--- src/rtl/instr_sequencer.sv ---
// -----------------------------------------------------------------------------
// instr_sequencer
//   Program sequencer that sits above the CU. It fetches 16-bit instruction
//   words from ROM, decodes them onto the CU's opcode/dest/src inputs, waits
//   for the CU to report completion (cu_state == 3'b111), returns the CU to
//   its idle state by dropping opcode to zero, and then advances the PC.
//
//   Instruction word: [15:12] opcode, [11:6] dest, [5:0] src/immediate.
//     4'hF         HLT     stop; pc left on the HLT word, not counted
//     4'h0         NOP     skipped without involving the CU
//     4'hD, 4'hE   illegal flagged (sticky), then skipped like a NOP
//     4'h1..4'hC   CU op   handed to the CU until it reports done
//
// Parameters
//   START_ADDR  PC loaded on reset and on every start
//   TIMEOUT     max EXEC cycles before the CU is declared hung (2..255)
//
// Ports
//   clk              in   system clock, rising edge
//   rst              in   asynchronous active-high reset
//   start            in   1-cycle pulse, honoured only when idle or halted
//   cu_state[2:0]    in   CU progress, 3'b111 = instruction complete
//   rom_data[15:0]   in   ROM word, valid the cycle after rom_read_enable
//   rom_read_enable  out  ROM read strobe
//   rom_address[7:0] out  ROM address (always equals pc)
//   opcode[3:0]      out  CU opcode, zero outside EXEC
//   dest[5:0]        out  CU destination field, zero outside EXEC
//   src[5:0]         out  CU source / immediate field, zero outside EXEC
//   pc[7:0]          out  program counter
//   busy             out  high in FETCH/LATCH/EXEC/CLEAR
//   halted           out  high in HALTED
//   instr_count[15:0]out  retired instructions since start, saturating
//   err_illegal      out  sticky: illegal opcode fetched
//   err_timeout      out  sticky: CU failed to finish within TIMEOUT cycles
// -----------------------------------------------------------------------------
module instr_sequencer #(
  parameter logic [7:0] START_ADDR = 8'h00,
  parameter int         TIMEOUT    = 16
) (
  input  logic        clk,
  input  logic        rst,
  input  logic        start,
  input  logic [2:0]  cu_state,
  input  logic [15:0] rom_data,
  output logic        rom_read_enable,
  output logic [7:0]  rom_address,
  output logic [3:0]  opcode,
  output logic [5:0]  dest,
  output logic [5:0]  src,
  output logic [7:0]  pc,
  output logic        busy,
  output logic        halted,
  output logic [15:0] instr_count,
  output logic        err_illegal,
  output logic        err_timeout
);

  typedef enum logic [2:0] {
    S_IDLE   = 3'd0,
    S_FETCH  = 3'd1,
    S_LATCH  = 3'd2,
    S_EXEC   = 3'd3,
    S_CLEAR  = 3'd4,
    S_HALTED = 3'd5
  } state_t;

  localparam logic [3:0] OP_NOP  = 4'h0;
  localparam logic [3:0] OP_IL1  = 4'hD;
  localparam logic [3:0] OP_IL2  = 4'hE;
  localparam logic [3:0] OP_HLT  = 4'hF;
  localparam logic [2:0] CU_DONE = 3'b111;

  // Last legal value of the EXEC cycle counter; reaching it without done
  // means the CU has been given TIMEOUT cycles and is declared hung.
  localparam logic [7:0] TMO_LAST = 8'(TIMEOUT - 1);

  state_t      state_reg, state_next;
  logic [7:0]  pc_reg, pc_next;
  logic [15:0] ir_reg, ir_next;
  logic [15:0] count_reg, count_next;
  logic [7:0]  tmo_reg, tmo_next;
  logic        halt_pend_reg, halt_pend_next;
  logic        err_ill_reg, err_ill_next;
  logic        err_tmo_reg, err_tmo_next;

  logic [15:0] count_inc;
  logic [7:0]  pc_inc;
  logic [3:0]  fetched_op;

  assign count_inc  = (count_reg == 16'hFFFF) ? count_reg : count_reg + 16'd1;
  assign pc_inc     = pc_reg + 8'd1;   // natural 8-bit wrap FF -> 00
  assign fetched_op = rom_data[15:12];

  // ---------------------------------------------------------------------------
  // Next-state and datapath decisions
  // ---------------------------------------------------------------------------
  always_comb begin
    state_next     = state_reg;
    pc_next        = pc_reg;
    ir_next        = ir_reg;
    count_next     = count_reg;
    tmo_next       = tmo_reg;
    halt_pend_next = halt_pend_reg;
    err_ill_next   = err_ill_reg;
    err_tmo_next   = err_tmo_reg;

    case (state_reg)
      S_IDLE, S_HALTED: begin
        if (start) begin
          state_next     = S_FETCH;
          pc_next        = START_ADDR;
          count_next     = 16'd0;
          halt_pend_next = 1'b0;
          err_ill_next   = 1'b0;
          err_tmo_next   = 1'b0;
        end
      end

      S_FETCH: begin
        state_next = S_LATCH;
      end

      S_LATCH: begin
        // Decode directly on the ROM word so EXEC can start next cycle.
        ir_next = rom_data;
        case (fetched_op)
          OP_HLT: begin
            state_next = S_HALTED;
          end
          OP_NOP, OP_IL1, OP_IL2: begin
            if (fetched_op != OP_NOP) begin
              err_ill_next = 1'b1;
            end
            pc_next    = pc_inc;
            count_next = count_inc;
            state_next = S_FETCH;
          end
          default: begin
            tmo_next   = 8'd0;
            state_next = S_EXEC;
          end
        endcase
      end

      S_EXEC: begin
        tmo_next = tmo_reg + 8'd1;
        // done wins over timeout when both happen on the last allowed cycle
        if (cu_state == CU_DONE) begin
          state_next = S_CLEAR;
        end else if (tmo_reg == TMO_LAST) begin
          err_tmo_next   = 1'b1;
          halt_pend_next = 1'b1;
          state_next     = S_CLEAR;
        end
      end

      S_CLEAR: begin
        // opcode is zero in this cycle, which forces the CU back to 000.
        if (halt_pend_reg) begin
          state_next = S_HALTED;
        end else begin
          pc_next    = pc_inc;
          count_next = count_inc;
          state_next = S_FETCH;
        end
      end

      default: begin
        state_next = S_IDLE;
      end
    endcase
  end

  // ---------------------------------------------------------------------------
  // State and registered outputs. Outputs are decoded from the next state so
  // they line up with the state they describe without a combinational path.
  // ---------------------------------------------------------------------------
  always_ff @(posedge clk or posedge rst) begin
    if (rst) begin
      state_reg       <= S_IDLE;
      pc_reg          <= START_ADDR;
      ir_reg          <= 16'd0;
      count_reg       <= 16'd0;
      tmo_reg         <= 8'd0;
      halt_pend_reg   <= 1'b0;
      err_ill_reg     <= 1'b0;
      err_tmo_reg     <= 1'b0;
      rom_read_enable <= 1'b0;
      opcode          <= 4'd0;
      dest            <= 6'd0;
      src             <= 6'd0;
      busy            <= 1'b0;
      halted          <= 1'b0;
    end else begin
      state_reg       <= state_next;
      pc_reg          <= pc_next;
      ir_reg          <= ir_next;
      count_reg       <= count_next;
      tmo_reg         <= tmo_next;
      halt_pend_reg   <= halt_pend_next;
      err_ill_reg     <= err_ill_next;
      err_tmo_reg     <= err_tmo_next;
      rom_read_enable <= (state_next == S_FETCH);
      if (state_next == S_EXEC) begin
        opcode <= ir_next[15:12];
        dest   <= ir_next[11:6];
        src    <= ir_next[5:0];
      end else begin
        opcode <= 4'd0;
        dest   <= 6'd0;
        src    <= 6'd0;
      end
      busy   <= (state_next == S_FETCH) || (state_next == S_LATCH) ||
                (state_next == S_EXEC)  || (state_next == S_CLEAR);
      halted <= (state_next == S_HALTED);
    end
  end

  assign rom_address = pc_reg;
  assign pc          = pc_reg;
  assign instr_count = count_reg;
  assign err_illegal = err_ill_reg;
  assign err_timeout = err_tmo_reg;

endmodule

--- config.mk ---
export PLATFORM = asap7
export DESIGN_NAME = instr_sequencer
export DESIGN_NICKNAME = d
export VERILOG_FILES = /design/src/rtl/instr_sequencer.sv
export SDC_FILE = /design/constraint.sdc
export NUM_CORES = 1
export LEC_CHECK = 0
export BUFFER_PORTS_ARGS = -buffer_cell BUFx2_ASAP7_75t_R
export CORE_MARGIN = 1.2
export CORE_UTILIZATION = 40
export CORNER = TC
export CTS_CLUSTER_SIZE = 40
export DETAILED_ROUTE_END_ITERATION = 10
export PLACE_DENSITY = 0.67
export SLEW_MARGIN = 20
export SYNTH_ARGS = -nofsm -noshare
export SYNTH_HDL_FRONTEND = slang
export SYNTH_SLANG_ARGS = --single-unit
--- constraint.sdc ---
# times in ps, capacitances in fF
create_clock -name clk -period 340 [get_ports clk]
set_clock_uncertainty 15 [all_clocks]
set_input_delay 17 -clock clk [delete_from_list [all_inputs] [get_ports clk]]
set_output_delay 17 -clock clk [all_outputs]
set_load 1 [all_outputs]
==> summary.md, run 1 <==
| Metric | Value |
|---|---|
| Run status | complete, no violations |
| Wire length on M3 | roughly 540 um |
| Minimum clock period | about 320 ps |
| Pwr Density | 14970 nW/um^2 |
| Die H | around 14 um |
| Final Hold Fails | 0 |
| XOR/XNOR Fraction of Synth Area | roughly 1.2% |
| Average routed wire per standard cell | 1.601 um |
| Layout area overhead | 30.03% |
| Setup TNS | 0 ps |
| Via density | approximately 6 |
| CORE AREA | ~130 um^2 |
| Hold Path Sink | ir_reg[13] |
| Worst skew pair latency | approximately 64 ps |
| Final #Nets | between 500 and 600 |
| Area share of and/or/nand/nor cells after synthesis | roughly a fifth |
| Routability cong. | roughly 0.53 |
| Max-Slew Margin vs Limit | between 50% and 60% |
| Yosys warning total | 1 |
| Post-synth cell types | 30 |
| Sequential fraction of the synthesis area | just over 50% |
| Hold Path Depth | 4 |
| Clock sinks | a little over 70 |
| Maxcap violations | 0 |
| Clock Path Buffers | 2 |
| Final WS setup | between 15 and 20 ps |
| Iter 0 DRT Violations | 70 |
| Critical path data required time | around 380 ps |
| Cell taking the most area after synthesis | DFFASRHQNx1 |
| Fin. max-slew vios | 0 |
| WL M2 | roughly 400 um |
| Cells taking the most area after synthesis | DFFASRHQNx1 52%, AO21x1 6.4%, INVx1 4.9%, AND2x2 4.6%, NOR2x1 4.6% |
| Worst-path cell chain | NAND2x2, NOR2x2, BUFx6f, AO21x1, AO21x1, AND2x2, AND2x2 |
| FP Rows | 42 |
| Final period utilization | between 90% and 100% |
| Final setup viols | 0 |
| Final std cells w/o fill | ~660 |
| Slowest CP cell | DFFASRHQNx1 |
| R2r worst-path depth | 7 |
| Leakage | 0.05019 uW |
| Placement Setup Slack | ~12 ps |
| Post-DP HPWL | roughly 730 um |
| Antenna Nets Post-Route | 0 |
| Total track usage | between 6 and 7% |
| Total CTS buffers | 9 |
| VDD IR max | slightly below 0.005 V |
| Io pins | 75 |
| CP startpoint kind | flop |
| Synthesized-area fraction occupied by adder cells | 0% |
| Global route overflow | 0 |
| Residual DRC | 0 |
| Delay-heaviest family, CP | simple AND/OR/NAND/NOR gates |
| R2r endpoint | dest[3] |
| Proportion of layout cells with a drive suffix above 1 | around two fifths |
| Largest net degree at the start of global routing | 43 |
| Initial Utilization | between 40% and 50% |
| Worst Tran Pin Value | between 100 and 150 ps |
| Placed cells | between 500 and 600 |
| Die area | about 190 um^2 |
| Final-layout fill cell count | slightly below 700 |
| Unrepaired setup endpoints after global routing | no |
| DIE WIDTH | between 10 and 15 um |
| Clock root cell | BUFx4 |
| Complex-gate fraction of the synthesized area | 16.32% |
| M4 routed WL | around 79 um |
| Buf+Inv Stages, Crit Path | 1 |
| Reg-to-reg setup timing slack | 20 ps |
| Multi-input logic area | just over 20 um^2 |
| Vias | 3918 |
| Reg clk slew, reported paths | roughly 25 ps |
| Global-route wire length before repair | about 1700 um |
| Top-area cell type share of the netlist area | 51.53% |
| DR pass1 iterations | 2 |
| Largest family of logic cells by synthesized area | simple AND/OR/NAND/NOR gates |
| Vias in the first global route | between 3k and 4k |
| Worst path max stage delay | just under 90 ps |
| Mapped Cells | between 300 and 400 |
| Synth Register Bits | 72 |
| HP Class | input port to flop |
| RR Startpoint | state_reg[0] |
| Hold_sp | rom_data[13] |
| Max Fclk | 3122 MHz |
| Seq. cell area | roughly 27 um^2 |
| Syn_area_per_cell | about 0.14 um^2 |
| Worst setup path category | flop to flop |
| # diodes | 0 |
| Drt total wl | roughly 1100 um |
| I/O Buffers | 74 |
| CP arrival | 364 ps |
| Util after Layout | a little over half |
| CP max FO | 36 |
| Synthesized cell area | around 53 um^2 |
| CTS tree | built |
| H-tree Lvls | 3 |
| CP endpoint kind | flop |
worst max-delay path by stage:
| stage | startpoint | endpoint | depth (start not counted) |
|---|---|---|---|
| floorplan | state_reg[2] | instr_count[8] | 10 |
| global placement | state_reg[0] | instr_count[5] | 7 |
| detailed placement | state_reg[0] | pc[6] | 7 |
| CTS | state_reg[0] | instr_count[5] | 7 |
| global route | state_reg[0] | dest[5] | 7 |
| finish | state_reg[0] | dest[3] | 7 |
logic make-up (layout without fill, tap and decap cells):
| kind of cell | Yosys count | after routing |
|---|---|---|
| flops | 72 | 72 |
| simple gates | 122 | 122 |
| compound gates | 85 | 85 |
| other cells | 1 | 72 |
| buf+inv | 82 | 222 |
| xor+xnor | 4 | 4 |
worst min-delay path, cell delays in order:
cell and delay (ps):
BUFx2 16, BUFx2 23, BUFx2 20, AO21x1 22
per-layer routing:
layer	share of wire [%]	global-route usage (%)	up-vias
M6	0	0	0
M5	4.2	2.650	0
M1	-	-	1528
M3	51	13.86	175
M4	7.5	2.534	54
M2	38	14.97	2161
M7	0	0	-
cells in the final DEF, fill, tap and decap left out, drive strengths merged:
master	netlist	routed
BUF	22	156
DFFASRHQN	72	72
TIEHI	1	72
INV	60	66
AO21	39	39
NOR2	29	29
AND2	28	28
OR3	17	17
NAND2	15	15
OA21	13	13
OAI21	13	13
AOI21	9	9
AND3	8	8
OR4	7	7
AND4	6	6
OR5	6	6
OA211	5	5
OR2	5	5
AO32	4	4
XOR2	3	3
AO22	1	1
OAI22	1	1
NAND3	1	1
XNOR2	1	1
power breakdown:
group | leakage (uW) | total [uW] | switching, uW | internal, uW
combinational | 0.0372 | 512 | 261 | 251
clock | 0.00193 | 164 | 97.6 | 66.5
sequential | 0.0110 | 355 | 46.1 | 309
synth_stat cells, drive strengths merged:
cell type  number
NAND2          15
AO21           39
AND2           28
INV            60
OR4             7
OA21           13
AOI21           9
OR2             5
XOR2            3
NAND3           1
XNOR2           1
OA211           5
BUF            22
OR5             6
AO32            4
DFFASRHQN      72
TIEHI           1
OR3            17
NOR2           29
AO22            1
AND3            8
OAI21          13
AND4            6
OAI22           1
layout make-up:
class | count | area share, %
Inverter | 60 | 3.937
Multi-Input combinational cell | 211 | 29.91
Tap cell | 84 | 3.556
Timing Repair Buffer | 146 | 16.05
Sequential cell | 72 | 39.63
Clock inverter | 6 | 0.7621
Tie cell | 72 | 4.572
Clock buffer | 10 | 1.588
per-stage QoR:
stage	hold WS [ps]	total power [uW]	area [um^2]
final	2.855	1031	68.88
after global routing	0.5675	1074	68.88
after CTS	0.9981	1029	68.79
after detailed placement	28.77	823.5	63.09
after global placement	28.28	817.6	63.09
after floorplan	11.42	754.5	56.07
repair_timing:
item | 4_1_cts | 5_1_grt
setup buffers | 0 | 0
endpoints found under the setup margin | 0 | 1
gates resized for setup | 0 | 1
hold buffers | 56 | 0
hold endpoints to repair | 70 | 0
Power figures use the tool's default switching activity.
==> inputs of run 2 (changes only) <==
- CORE_MARGIN: 1.2 -> 1
- CTS_BUF_LIST: default -> BUFx4_ASAP7_75t_R
- clock period: 340 -> 410 ps (I/O delays scaled with it)
==> run 2 against run 1 <==
Net effect:
- critical path depth stayed put
- setup slack better by 28 ps
- via count is 1.7% lower
- largest power group unchanged
==> summary.md, run 2 (synthesis results as in run 1) <==
| Metric | Value |
|---|---|
| Total CTS buffers | 9 (unchanged) |
| Minimum clock period | 362.6 ps (+42.30 ps) |
| Design area | 67.11 um^2 (-2.6%) |
| HP Class | input port to flop |
| CTS tree | built |
| Final Hold Fails | 0 (unchanged) |
| Worst setup path category | flop to flop |
| Placed cell areas | 61.92 um^2 (-1.8%) |
| Vias | 3850 (-1.7%) |
| Critical path data required time | 440 ps (+56 ps) |
| Maxcap violations | 0 (unchanged) |
| Io pins | 75 (unchanged) |
| CP startpoint kind | flop |
| Die H | 13.51 um (-2.9%) |
| Antenna Nets Post-Route | 0 (unchanged) |
| Layout area overhead | 26.70% |
| Die area | 182.4 um^2 (-5.7%) |
| Max Fclk | 2758 MHz (-12%) |
| Util after Layout | 51.70% (-1.4 points) |
| Post_cts resized | 0 (unchanged) |
| # Post-CTS Setup Buffers | 0 (unchanged) |
| CORE AREA | 129.8 um^2 (unchanged) |
| Setup TNS | 0 ps (unchanged) |
| DR pass1 iterations | 3 (+1) |
| Clock Path Buffers | 2 (unchanged) |
| Iter 0 DRT Violations | 111 (+59%) |
| Final #Nets | 577 (-2.9%) |
| Cts hold-fix bufs | 51 (-8.9%) |
| Worst skew pair latency | 64 ps (about the same) |
| Via density | 5.978 (+0.86%) |
| Final setup viols | 0 (unchanged) |
| Placed cells | 577 (-2.0%) |
| Routability cong. | 0.5499 (+4.5%) |
| Reg clk slew, reported paths | 25 ps (about the same) |
| Pwr Density | 12200 nW/um^2 (-19%) |
| Residual DRC | 0 (unchanged) |
| Global-route wire length before repair | 1650 um (-5.3%) |
| Run status | complete, no violations |
| Most common cell after layout, fill and taps aside | BUFx2 |
| Total design power | 818.5 uW (-21%) |
| # diodes | 0 (unchanged) |
| Average routed wire per standard cell | 1.550 um (-3.2%) |
| Global route overflow | 0 (unchanged) |
| CP endpoint kind | flop |
| Final-layout fill cell count | 685 (+0.15%) |
| Post-DP HPWL | 702.9 um (-4.3%) |
| Clock root cell | BUFx4 |
| CP max FO | 20 (-44%) |
| Final period utilization | 88.43% (-5.8 points) |
| Worst Tran Pin Value | 176.2 ps (+38.24 ps) |
| I/O Buffers | 74 (unchanged) |
| Fin. max-slew vios | 0 (unchanged) |
| VDD IR max | 0.004112 V (-15%) |
| Proportion of layout cells with a drive suffix above 1 | 36.61% (-1.9 points) |
| Unrepaired setup endpoints after global routing | no |
| Vias in the first global route | 3712 (-1.5%) |
| Max-Slew Margin vs Limit | 44.93% (-12 points) |
| Most frequent cells in the layout | 125 x BUFx2, 72 x DFFASRHQNx1, 72 x TIEHIx1, 58 x INVx1, 39 x AO21x1 |
| Total track usage | 7.071% (+0.14 points) |
| Drt total wl | 998 um (-5.7%) |
| Largest net degree at the start of global routing | 40 (-7.0%) |
| Final std cells w/o fill | 644 (-2.6%) |
| DIE WIDTH | 13.51 um (-2.9%) |
| CP arrival | 393 ps (+28 ps) |
| Leakage | 0.04703 uW (-6.3%) |
| Clock sinks | 72 (unchanged) |
| H-tree Lvls | 3 (unchanged) |
| FP Rows | 42 (unchanged) |
| Initial Utilization | 40.80% (unchanged) |
-- run 2: cell types whose count changed in the layout (fill, tap and decap cells not counted), sizes merged --
| cell | change |
|---|---|
| BUF | -17 |
-- run 2: per-stage QoR --
| step | hold WS [ps] | worst slack [ps] |
|---|---|---|
| 3_3_place_gp | 31.77 | 54.23 |
| 6_report | 3.329 | 47.44 |
| 4_1_cts | 1.182 | 49.44 |
| 5_1_grt | 0.9347 | 38.60 |
| 3_5_place_dp | 32.04 | 48.95 |
| 2_1_floorplan | 14.92 | 83.55 |
-- run 2: layer usage --
layer  global-route usage, %  vias up  wire length, um
M3                     14.10      180              498
M2                     15.05     2120              376
M5                     2.816        0               43
M4                     2.848       56               80
M6                         0        0                0
M1                         -     1494                -
M7                         0        -                0
-- run 2: critical path: stages, from the launching register on --
cell and delay (ps):
DFFASRHQNx1 96, NOR2x1 25, AO21x1 26, AO22x2 29
OR2x2 56, BUFx3 45, OR3x1 34, AOI21x1 13
-- run 2: final cells by class --
cell class                 instances  area (um^2)  share of cell area, %
inverter                          60        2.712                  4.041
multi-input combinational        211        20.51                  30.57
sequential                        72        27.29                  40.67
clock buffer                      10        1.021                  1.521
timing repair buffer             129        9.521                  14.19
clock inverter                     6       0.4520                 0.6735
tie                               72        3.149                  4.693
tap                               84        2.449                  3.650
-- run 2: final timing paths --
| path | cells past startpoint | slack, ps | start | end |
|---|---|---|---|---|
| min in group asynchronous | 4 | 10 | rst | rom_read_enable |
| min | 4 | 3 | rom_data[13] | halted |
| max in group asynchronous | 5 | 258 | rst | instr_count[3] |
| max | 7 | 47 | state_reg[0] | instr_count[14] |
| min reg2reg | 1 | 44 | instr_count[4] | instr_count[4] |
| max reg2reg | 7 | 47 | state_reg[0] | instr_count[14] |
-- run 2: report_power, final --
group          switching [uW]  internal [uW]  total (uW)
clock network            77.1           49.4         126
logic                     205            190         395
registers                40.9            256         297
